### config.mk
export PLATFORM = asap7
export DESIGN_NAME = uart_char_transmit
export DESIGN_NICKNAME = d
export VERILOG_FILES = /design/src/rtl/uart_char_transmit.sv
export SDC_FILE = /design/constraint.sdc
export NUM_CORES = 1
export LEC_CHECK = 0
export ABC_AREA = 0
export ABC_CLOCK_PERIOD_IN_PS = 230
export BUFFER_PORTS_ARGS = -buffer_cell BUFx2_ASAP7_75t_R
export CAP_MARGIN = 20
export CORE_ASPECT_RATIO = 0.9
export CORE_MARGIN = 2.5
export CORE_UTILIZATION = 40
export CORNER = BC
export CTS_BUF_LIST = BUFx2_ASAP7_75t_R
export CTS_CLUSTER_SIZE = 25
export DETAILED_ROUTE_END_ITERATION = 7
export PLACE_DENSITY_LB_ADDON = 0.3
export SYNTH_ARGS = -nofsm -noshare
export SYNTH_HDL_FRONTEND = slang
export SYNTH_SLANG_ARGS = --single-unit
### constraint.sdc
# times in ps, capacitances in fF
create_clock -name clk -period 230 [get_ports clk]
set_input_delay 11.5 -clock clk [delete_from_list [all_inputs] [get_ports clk]]
set_output_delay 11.5 -clock clk [all_outputs]
set_load 2 [all_outputs]
### src/rtl/uart_char_transmit.sv
// UART character transmitter.
// Sends one character per accepted request as an 8N1-style frame, LSB first, on an
// idle-high line. The FSM and all outputs share one register stage, so txBusy,
// serialOut and charSent change on the same edge as the state.
// When an edge accepts a request, that same edge also drives the start bit.
// The line is never glitched by combinational decode.

module uart_char_transmit #(
    parameter int unsigned CLKS_PER_BIT = 16,  // clk cycles per serial bit, >= 2
    parameter int unsigned DATA_BITS    = 8    // data bits per character, 1..8
) (
    input  logic                 clk,
    input  logic                 rst,
    input  logic [DATA_BITS-1:0] txData,
    input  logic                 txLoad,
    output logic                 serialOut,
    output logic                 txBusy,
    output logic                 charSent
);

    // Counter widths.
    // The baud counter runs 0..CLKS_PER_BIT-1.
    // The bit index runs 0..DATA_BITS.
    localparam int unsigned BaudW = (CLKS_PER_BIT > 1) ? $clog2(CLKS_PER_BIT) : 1;
    localparam int unsigned IdxW  = $clog2(DATA_BITS + 1);

    localparam logic [BaudW-1:0] BaudLast = BaudW'(CLKS_PER_BIT - 1);
    // charSent is registered.
    // It is therefore armed one cycle early, so that it is high during the final stop cycle.
    localparam logic [BaudW-1:0] BaudPenult = BaudW'(CLKS_PER_BIT - 2);
    localparam logic [IdxW-1:0]  IdxLast    = IdxW'(DATA_BITS - 1);

    typedef enum logic [1:0] {
        StIdle,
        StStart,
        StData,
        StStop
    } state_e;

    state_e               r_state;
    logic [BaudW-1:0]     r_baud;
    logic [IdxW-1:0]      r_bit_idx;
    logic [DATA_BITS-1:0] r_shift;
    logic                 r_serial;
    logic                 r_busy;
    logic                 r_sent;

    logic                 w_accept;
    logic                 w_bit_end;
    logic [DATA_BITS-1:0] w_shift_next;

    // A request is taken only while idle.
    // A request that arrives while busy is dropped, not queued.
    assign w_accept     = txLoad && !r_busy;
    assign w_bit_end    = (r_baud == BaudLast);
    assign w_shift_next = r_shift >> 1;

    // Frame sequencer.
    // The state, the counters, the shift register and the registered line outputs are updated together.
    always_ff @(posedge clk) begin
        if (rst) begin
            r_state   <= StIdle;
            r_baud    <= '0;
            r_bit_idx <= '0;
            r_shift   <= '0;
            r_serial  <= 1'b1;
            r_busy    <= 1'b0;
            r_sent    <= 1'b0;
        end else begin
            // charSent is a single-cycle pulse.
            // The stop-bit branch is the only place that raises it.
            r_sent <= 1'b0;

            unique case (r_state)
                StIdle: begin
                    r_serial <= 1'b1;
                    r_busy   <= 1'b0;
                    r_baud   <= '0;
                    if (w_accept) begin
                        // Capture the character now.
                        // Later changes on txData cannot disturb the frame.
                        r_shift   <= txData;
                        r_bit_idx <= '0;
                        r_serial  <= 1'b0;
                        r_busy    <= 1'b1;
                        r_state   <= StStart;
                    end
                end

                StStart: begin
                    if (w_bit_end) begin
                        r_baud    <= '0;
                        r_bit_idx <= '0;
                        r_serial  <= r_shift[0];
                        r_state   <= StData;
                    end else begin
                        r_baud <= r_baud + 1'b1;
                    end
                end

                StData: begin
                    if (w_bit_end) begin
                        r_baud    <= '0;
                        r_bit_idx <= r_bit_idx + 1'b1;
                        r_shift   <= w_shift_next;
                        if (r_bit_idx == IdxLast) begin
                            r_serial <= 1'b1;
                            r_state  <= StStop;
                        end else begin
                            r_serial <= w_shift_next[0];
                        end
                    end else begin
                        r_baud <= r_baud + 1'b1;
                    end
                end

                StStop: begin
                    if (w_bit_end) begin
                        // The stop bit runs its full length before the FSM returns to idle.
                        // This leaves at least one idle-high cycle between frames.
                        r_baud  <= '0;
                        r_busy  <= 1'b0;
                        r_state <= StIdle;
                    end else begin
                        r_baud <= r_baud + 1'b1;
                        if (r_baud == BaudPenult) begin
                            r_sent <= 1'b1;
                        end
                    end
                end

                default: begin
                    r_serial <= 1'b1;
                    r_busy   <= 1'b0;
                    r_baud   <= '0;
                    r_state  <= StIdle;
                end
            endcase
        end
    end

    assign serialOut = r_serial;
    assign txBusy    = r_busy;
    assign charSent  = r_sent;

endmodule

# Yosys cells after proc, flatten, opt, wreduce, memory -nomap -nowiden
# Cells that the tools add are included.
# Widths: inputs -> output; s select.
dict set report totals {
  register_bits 21
  inputBits 11
  elab_cells 58
}
dict set report op_classes {
  add_sub_neg 2
  eq_ne 11
  muxes 24
  bitwise 1
  n_reduce_logical 13
}
# op n
set op_table {}
lappend op_table {{$mux 4} 4}
lappend op_table {{$mux 8} 2}
lappend op_table {{$pmux 8 s2} 1}
lappend op_table {{$pmux 4 s3} 1}
lappend op_table {{$mux 2} 5}
lappend op_table {{$ne 2x2->1 const B} 5}
lappend op_table {{$add 4x1->4 const B} 2}
lappend op_table {{$eq 4x4->1 const B} 2}
lappend op_table {{$pmux 2 s4} 1}
lappend op_table {{$pmux 4 s2} 1}
lappend op_table {{$mux 1} 7}
lappend op_table {{$reduce_and 3->1} 2}
lappend op_table {{$reduce_or 3->1} 2}
lappend op_table {{$reduce_and 5->1} 1}
lappend op_table {{$eq 2x2->1 const B} 2}
lappend op_table {{$eq 4x3->1 const B} 1}
lappend op_table {{$reduce_and 4->1} 1}
lappend op_table {{$reduce_bool 2->1} 2}
lappend op_table {{$pmux 1 s3} 1}
lappend op_table {{$reduce_bool 3->1} 1}
lappend op_table {{$eq 2x1->1 const B} 1}
lappend op_table {{$logic_not 2->1} 1}
lappend op_table {{$pmux 1 s2} 1}
lappend op_table {{$reduce_and 2->1} 1}
lappend op_table {{3 further kinds} 3}

# Depth between registers and ports, before layout
# Gate-level depths: netlist of the first run.
dict set report logic_depth {
  ltp_word 4
  mapped_depth 7
}

# Worst setup path before layout of the first run
# OpenSTA, ideal clock, no wires.
dict set report synth_timing {
  kind {flip-flop to flip-flop}
  start {register r_baud[1]}
  end {register r_bit_idx[2]}
  setup_ps 15.0
  arrival_ps 159.4
  t_required_ps 215.0
  setup_slack_ps 55.6
  path_stages_with_launch 7
  synth_period_minus_slack_ps 174.4
  path_cell_list {DFFHQNx1 -> OR5x1 -> AO21x1 -> BUFx3 -> BUFx6f -> AOI211x1 -> OA21x2}
}
dict set report synth_via {
  elab_chain_cells 3
  elab_cells_between_ends 4
  classes_between {eq/ne (3); reduce/logical (1)}
}
# element line
set synth_rtl {}
lappend synth_rtl {{start: declaration} 41} ;# logic [BaudW-1:0] r_baud;
lappend synth_rtl {{start signal: assignment} 97} ;# r_baud <= r_baud + 1'b1;
lappend synth_rtl {{start signal: assignment} 113} ;# r_baud <= r_baud + 1'b1;
lappend synth_rtl {{start signal: assignment} 125} ;# r_baud <= r_baud + 1'b1;
lappend synth_rtl {{$eq 4x4->1 *} 55} ;# assign w_bit_end = (r_baud == BaudLast);
lappend synth_rtl {{$ne 2x2->1 (no line)} --}
lappend synth_rtl {{$reduce_and 4->1 (no line) *} --}
lappend synth_rtl {{end signal: assignment} 104} ;# r_bit_idx <= r_bit_idx + 1'b1;
lappend synth_rtl {{end: declaration} 42} ;# logic [IdxW-1:0] r_bit_idx;
# Every way passes the cells marked *; elsewhere a longest branch is shown, timed or not.
# A chain may end at the register's enable or synchronous reset.

# Worst setup path after layout of the first run
dict set report layout_timing {
  start {register r_state[1]}
  end {register r_shift[7]}
}
dict set report layout_via {
  elab_chain_cells 3
  elab_cells_between_ends 7
  classes_between {eq/ne (3); mux (1); reduce/logical (3)}
}
# element line
set layout_rtl {}
lappend layout_rtl {{start: declaration} 40} ;# state_e r_state;
lappend layout_rtl {{start signal: assignment} 62} ;# r_state <= StIdle;
lappend layout_rtl {{start signal: assignment} 86} ;# r_state <= StStart;
lappend layout_rtl {{start signal: assignment} 95} ;# r_state <= StData;
lappend layout_rtl {{$eq 2x2->1 / $logic_not 2->1 (equally long branches)} 74} ;# unique case (r_state)
lappend layout_rtl {{$ne 2x2->1 (no line) / $reduce_bool 2->1 (equally long branches)} --}
lappend layout_rtl {{$reduce_and 3->1 (no line)} --}
lappend layout_rtl {{end signal: assignment} 82} ;# r_shift <= txData;
lappend layout_rtl {{end signal: assignment} 105} ;# r_shift <= w_shift_next;
lappend layout_rtl {{end: declaration} 43} ;# logic [DATA_BITS-1:0] r_shift;
# Several ways; a longest one is shown, not always the timed one.

==> results.tsv, run 1 <==
metric	value	unit
synth.area.top_cells	DFFHQNx1 37%, AND3x1 7.5%, OA211x2 7.1%	
drive_gt1_frac	0.324	
power_frac_seq	0.575	
p_sw_frac	0.271	
initial_core_util	0.432	
post-synth-top-count-cell	DFFHQNx1	
htreeDepth	1	
slew_headroom	0.737	
p_switching	0.0000719	W
ios	14	
clkTransAtPathRegs	27	ps
core_area	38.0	um^2
track_usage	0.0275	
wire_per_inst	1.55	um
combPwrFrac	0.173	
postRouteAntennaNets	0	
syn-cell-area	16.4	um^2
seqCellArea	6.12	um^2
grt_pass1_wl	470	um
ctsRootBufferMaster	BUFx2	
via_per_inst	6.14	
timing.fmax	5140	MHz
fin_area	18.7	um^2
cts.sinks	21	
die_w	11.8	um
ys_ff_latch	21	
cts-resized-gates	0	
min_path_cells	4	
die_h	11.1	um
reg2reg_depth	5	
setup_tns	0	ps
power.total	0.000266	W
area_growth	13.9	%
multi_input_area	8.75	um^2
clockBufferDepth	2	
timing.final.hold_violations	0	
finalClockSkew	3.09	ps
tightest_slew	84.1	ps
timing.final.max_slew_violations	0	
min_period_over_period	0.845	
worst-endpoint-arrival	230	ps
die-area	130	um^2
cts_setup_buffers	0	
synth_cells	132	
dpl.hpwl	222	um
end_kind	flop	
reg2reg_to	r_shift[7]	
whs_endpoint	r_shift[5]	
rows	21	
wl	294	um
start_kind	flop	
nFillCells	203	
grt_max_degree	19	
dpl_cell_area	18.2	um^2
synthesis.nets	143	
yosysTopAreaCell	DFFHQNx1	
grt-ovfl-total	0	
drt_pass1_iterations	3	
cap_violations	0	
dp_cells	183	
r2r_setup_slack	36	ps
p_leak	10.7	nW
worstPathRequired	265	ps
fin_cells	190	
insertion_delay	35	ps
reg2reg_from	r_state[1]	
yosysSeqAreaShare	0.373	
synth_top_area_share	0.373	
path_max_fanout	18	
synthArstFlopShare	0	
numPortBuffers	13	
pwr_density_cell	14200	nW/um^2
setup_viol	0	
cts_buffers	3	
rsz0062_at_grt	false	
postCtsHoldBufs	3	
tritoncts	built	
synth.distinct_cells	27	
place.gp.congestion	0.466	
post-route-min-period	194	ps
drt-initial-drc-count	48	
vias	1166	
avgSynthCellArea	0.124	um^2
drc	0	
peakVddDrop	3660	uV
first_global_vias	1056	
fin_nets	160	
yosysWarnings	1	
status	completed	
power_frac_clock	0.251	
hold_slack	6.63	ps
critical_path_class	reg -> reg	
ys.flop_type	DFFHQNx1	
num_antenna_cells	0	
internal-power	0.000194	W
hp-class	in -> reg	
ys_top_cells_by_count	21 x DFFHQNx1, 20 x INVx1, 14 x AND3x1	
min-delay-start	txData[5]	
[cell families (layout without fill, tap and decap cells)]
| kind of cell | after synthesis | count (layout) | share of synthesized area |
|---|---|---|---|
| simple gates | 48 | 48 | 0.282 |
| compound gates | 34 | 34 | 0.233 |
| buf+inv | 27 | 43 | 0.0941 |
| flops | 21 | 21 | 0.373 |
| fa+ha+maj | 1 | 1 | 0.00799 |
| xor+xnor | 1 | 1 | 0.00977 |
[worst max path at each step]
stage               startpoint            to
detailed placement  r_state[1]    r_shift[5]
global placement    r_state[1]    r_shift[5]
CTS                 r_state[1]    r_shift[5]
global route        r_state[1]    r_shift[7]
floorplan            r_baud[1]  r_bit_idx[2]
finish              r_state[1]    r_shift[7]
[worst max-delay path: stages, from the launching register on]
cell and delay [ps]:
DFFHQNx1 70, OR5x1 38, AO21x1 16, BUFx3 23, AO22x1 26, AND2x2 14
[cell usage in the layout (no fill, tap or decap), types with 2 or more instances in the layout]
| cell | n |
|---|---|
| AOI211x1 | 2 |
| OR5x1 | 3 |
| AND2x2 | 4 |
| BUFx3 | 3 |
| DFFHQNx1 | 21 |
| AO21x1 | 10 |
| OA21x2 | 6 |
| BUFx2 | 20 |
| NOR2x1 | 3 |
| AND3x1 | 14 |
| OR3x1 | 2 |
| OR4x1 | 4 |
| AO32x1 | 2 |
| INVx1 | 20 |
| NAND3x1 | 2 |
| OA211x2 | 10 |
| AND4x1 | 2 |
| NAND2x1 | 12 |
[flip-flops by register name, summed over array words and instances (netlist names)]
register   cells
r_shift        8
r_bit_idx      4
r_state        2
txBusy         1
r_baud         4
serialOut      1
charSent       1
[power groups by stage]
stage                     sequential, W  clock (W)  combinational [W]
after floorplan                0.000157          0          0.0000390
after global placement         0.000158          0          0.0000449
after detailed placement       0.000158          0          0.0000450
after CTS                      0.000153  0.0000676          0.0000463
after global routing           0.000153  0.0000708          0.0000483
final                          0.000153  0.0000667          0.0000461
[metrics by stage]
stage | utilization | setup WS [ps]
after global placement | 0.479 | 39.0
after CTS | 0.492 | 39.0
after floorplan | - | 55.6
after detailed placement | 0.479 | 37.9
after global routing | 0.492 | 32.7
final | 0.492 | 35.6
[routing by layer]
| metal | wire [um] | track usage | up-vias |
|---|---|---|---|
| M1 | - | - | 494 |
| M3 | 126 | 0.0458 | 63 |
| M2 | 122 | 0.0645 | 605 |
| M6 | 0 | 0 | 0 |
| M4 | 41 | 0.0213 | 4 |
| M5 | 4 | 0.00407 | 0 |
| M7 | 0 | 0 | - |
[cell type report]
| type | instances | share of cell area |
|---|---|---|
| multi-input cells | 84 | 0.468 |
| flip-flops and latches | 21 | 0.328 |
| clock buffers | 4 | 0.0156 |
| well taps | 42 | 0.0655 |
| repair buffers | 19 | 0.0764 |
| inverters | 20 | 0.0468 |
Power figures use the tool's default switching activity.
==> run 2: changes to the inputs <==
--- a/config.mk
+++ b/config.mk
@@ -6,7 +6,7 @@
 export NUM_CORES = 1
 export LEC_CHECK = 0
 export ABC_AREA = 0
-export ABC_CLOCK_PERIOD_IN_PS = 230
+export ABC_CLOCK_PERIOD_IN_PS = 200
 export BUFFER_PORTS_ARGS = -buffer_cell BUFx2_ASAP7_75t_R
 export CAP_MARGIN = 20
 export CORE_ASPECT_RATIO = 0.9
==> constraint.sdc (replaced) <==
# times in ps, capacitances in fF
create_clock -name clk -period 200 [get_ports clk]
set_input_delay 10 -clock clk [delete_from_list [all_inputs] [get_ports clk]]
set_output_delay 10 -clock clk [all_outputs]
set_load 2 [all_outputs]
==> results.tsv, run 2 (synthesis gave the netlist of run 1 again) <==
metric	value	unit
end_kind	flop	
rsz0062_at_grt	false	
pwr_density_cell	16100	nW/um^2
grt_max_degree	19	
core_area	38.0	um^2
track_usage	0.0288	
drc	0	
timing.final.hold_violations	0	
clockBufferDepth	2	
seqCellArea	6.12	um^2
cts.sinks	21	
wirelength_m2	125	um
grt_pass1_wl	497	um
ctsRootBufferMaster	BUFx2	
numPortBuffers	13	
htreeDepth	1	
setup_tns	0	ps
insertion_delay	35	ps
rows	21	
postCtsHoldBufs	3	
die_w	11.8	um
post-route-min-period	176	ps
setup_viol	0	
first_global_vias	1064	
wl_m3	131	um
start_kind	flop	
final_cell_mix	21 x DFFHQNx1, 20 x INVx1, 20 x BUFx2	
status	completed	
initial_core_util	0.432	
drt-initial-drc-count	15	
fin_util	0.498	
largest_register_ff_count	8	
cts-resized-gates	0	
cap_violations	0	
dr_wl_m4	40	um
multi_input_area	8.75	um^2
die-area	130	um^2
die_h	11.1	um
final_common_cell	DFFHQNx1	
grt-ovfl-total	0	
worst-endpoint-arrival	212	ps
tightest_slew	84.6	ps
finalClockSkew	2.46	ps
min_period_over_period	0.879	
num_antenna_cells	0	
tritoncts	built	
drt_pass1_iterations	3	
critical_path_class	reg -> reg	
timing.final.max_slew_violations	0	
pre_cts_ws	23.9	ps
wire_per_inst	1.57	um
place.gp.congestion	0.469	
hp-class	in -> reg	
postRouteAntennaNets	0	
dpl.hpwl	231	um
timing.fmax	5690	MHz
p_leak	11.0	nW
path_max_fanout	8	
worstPathRequired	236	ps
cts_buffers	3	
nFillCells	215	
area_growth	15.3	%
ios	14	
cts_setup_buffers	0	
fin_ws	24.1	ps
peakVddDrop	3710	uV
vias	1169	
clkTransAtPathRegs	27	ps
regMostFlops	r_shift	
wl	301	um
top_regs	r_shift (8), r_baud (4), r_bit_idx (4)	
drive_gt1_frac	0.333	
via_per_inst	6.09	
fin_nets	162	
slew_headroom	0.736	
[run 2: changes by cell type in the layout (fill, tap and decap cells not counted)]
cell,previous run,this run
BUFx6f,0,1
BUFx3,3,4
[run 2: final timing paths]
check                                from           end  slack, ps  depth (start not counted)
worst max register to register  r_baud[0]  r_bit_idx[3]         24                          4
worst min register to register  serialOut     serialOut         50                          2
worst min-delay path            txData[5]    r_shift[5]          3                          4
worst max-delay path            r_baud[0]  r_bit_idx[3]         24                          4
[run 2: through the flow]
stage                     instance area (um^2)  instances  total power [W]  hold WS (ps)
final                                     18.9        192         0.000306          3.12
after global routing                      18.9        192         0.000316          2.25
after CTS                                 18.9        192         0.000308          3.34
after detailed placement                  18.4        185         0.000235          24.1
after global placement                    18.4        185         0.000235          24.5
after floorplan                           16.4        132         0.000226          4.73
[run 2: routing by layer]
metal,share of wire,track usage
M2,0.42,0.0658
M3,0.44,0.0493
M4,0.13,0.0210
M5,0.013,0.00594
M6,0,0
M7,0,0
[run 2: critical path, stage by stage (launching register included)]
cell	delay (ps)
DFFHQNx1	58
OR4x2	46
OR4x1	31
OA211x2	23
OA21x2	17
[run 2: report_power, final]
group | leakage (nW) | switching, W | total, W | internal [W]
Sequential | 3.40 | 0.00000750 | 0.000176 | 0.000168
Clock | 0.174 | 0.0000490 | 0.0000758 | 0.0000268
Combinational | 7.44 | 0.0000256 | 0.0000539 | 0.0000283
[run 2: cell type report]
type | instances | share of cell area
Clock buffer | 4 | 0.0154
Multi-Input combinational cell | 84 | 0.462
Tap cell | 42 | 0.0647
Timing Repair Buffer | 21 | 0.0878
Inverter | 20 | 0.0462
Sequential cell | 21 | 0.324
==> run 3: changes to the inputs <==
--- a/config.mk
+++ b/config.mk
@@ -16,6 +16,7 @@
 export CTS_BUF_LIST = BUFx2_ASAP7_75t_R
 export CTS_CLUSTER_SIZE = 25
 export DETAILED_ROUTE_END_ITERATION = 7
+export MAX_ROUTING_LAYER = M5
 export PLACE_DENSITY_LB_ADDON = 0.3
 export SYNTH_ARGS = -nofsm -noshare
 export SYNTH_HDL_FRONTEND = slang
==> results.tsv, run 3 (synthesis gave the netlist of run 1 again) <==
metric	value	unit
status	completed	
timing.fmax	5670	MHz
rows	21	
setup_tns	0	ps
dpl.hpwl	229	um
die-area	130	um^2
postRouteAntennaNets	0	
timing.final.max_slew_violations	0	
path_max_fanout	8	
area_growth	15.3	%
wirelength_m2	123	um
htreeDepth	1	
cp_top_family	simple AND/OR/NAND/NOR gates	
fin_cells	192	
power_frac_clock	0.250	
initial_core_util	0.432	
worstPathRequired	236	ps
drt_pass1_iterations	2	
worst-endpoint-arrival	212	ps
cap_violations	0	
wire_per_inst	1.53	um
crit_start	r_baud[0]	
combPwrFrac	0.175	
power_frac_seq	0.575	
numPortBuffers	13	
slowest_delay	58	ps
hp-class	in -> reg	
grt_max_degree	19	
drive_gt1_frac	0.333	
largest_register_ff_count	8	
tritoncts	built	
top_regs	r_shift (8), r_baud (4), r_bit_idx (4)	
pwr_density_cell	16200	nW/um^2
wl	294	um
cp.depth	4	
drt-initial-drc-count	17	
post-route-min-period	176	ps
final_common_cell	DFFHQNx1	
hold_slack	3.24	ps
reg2reg_depth	4	
internal-power	0.000223	W
die_w	11.8	um
ios	14	
fin_util	0.498	
r2r_setup_slack	24	ps
drc	0	
end_kind	flop	
insertion_delay	35	ps
reg2reg_from	r_baud[0]	
reg2reg_to	r_bit_idx[3]	
num_antenna_cells	0	
dp_cells	185	
crit_buf_inv	0	
slew_headroom	0.737	
tightest_slew	84.3	ps
path_cells	OR4x2 > OR4x1 > OA211x2 > OA21x2	
die_h	11.1	um
clkTransAtPathRegs	27	ps
place.gp.congestion	0.514	
fin_nets	162	
grt_pass1_wl	486	um
timing.final.hold_violations	0	
min_period_over_period	0.881	
critical_path_class	reg -> reg	
regMostFlops	r_shift	
wl_m3	126	um
via_per_inst	6.18	
p_switching	0.0000825	W
peakVddDrop	4400	uV
crit_path_end	r_bit_idx[3]	
power.total	0.000306	W
clockBufferDepth	2	
core_area	38.0	um^2
final_cell_mix	21 x DFFHQNx1, 20 x INVx1, 20 x BUFx2	
first_global_vias	1074	
finalClockSkew	2.79	ps
start_kind	flop	
track_usage	0.0371	
cts-resized-gates	0	
setup_viol	0	
crit_slowest_cell	DFFHQNx1	
p_sw_frac	0.270	
dr_wl_m4	40	um
grt-ovfl-total	0	
rsz0062_at_grt	false	
cts_buffers	3	
p_leak	11.0	nW
cts.sinks	21	
ctsRootBufferMaster	BUFx2	
vias	1187	
run 3: cell type report:
cell class	count	area, um^2
tap	42	1.22
inverter	20	0.875
clock buffer	4	0.292
timing repair buffer	21	1.66
sequential	21	6.12
fill	219	19.0
multi-input combinational	84	8.75
run 3: worst min-delay path by stage:
stage          startpoint         end  slack (ps)  cells after the start
2_1_floorplan         rst  r_state[1]           5                      1
3_5_place_dp          rst  r_state[1]          24                      2
5_1_grt         txData[5]  r_shift[5]           3                      4
6_report        txData[5]  r_shift[5]           3                      4
4_1_cts         txData[5]  r_shift[5]           3                      4
3_3_place_gp          rst  r_state[1]          25                      2
run 3: power by group through the flow:
stage,sequential (W),combinational (W),clock [W]
5_1_grt,0.000177,0.0000566,0.0000809
2_1_floorplan,0.000181,0.0000449,0
3_5_place_dp,0.000182,0.0000526,0
6_report,0.000176,0.0000536,0.0000764
3_3_place_gp,0.000182,0.0000526,0
4_1_cts,0.000176,0.0000541,0.0000779
run 3: what timing repair did:
action / CTS / global route
hold buffers: 3 / 0
setup buffers: 0 / 0
hold endpoints to repair: 2 / 0
run 3: metal layers:
layer  GRT usage  part of all wire
M2        0.0642              0.42
M3        0.0477              0.43
M4        0.0229              0.14
M5       0.00594             0.014
M6             -                 0
M7             -                 0
run 3: tightest hold or removal path, delay by kind of cell:
kind                   cells  cell delay [ps]
AOI/OAI and AO/OA          2               26
buffers and inverters      2               16
run 3: stage by stage:
step                      area, um^2  setup slack, ps
after CTS                       18.9             25.7
after detailed placement        18.4             24.3
after global placement          18.4             25.2
final                           18.9             23.7
after floorplan                 16.4             25.6
after global routing            18.9             21.3
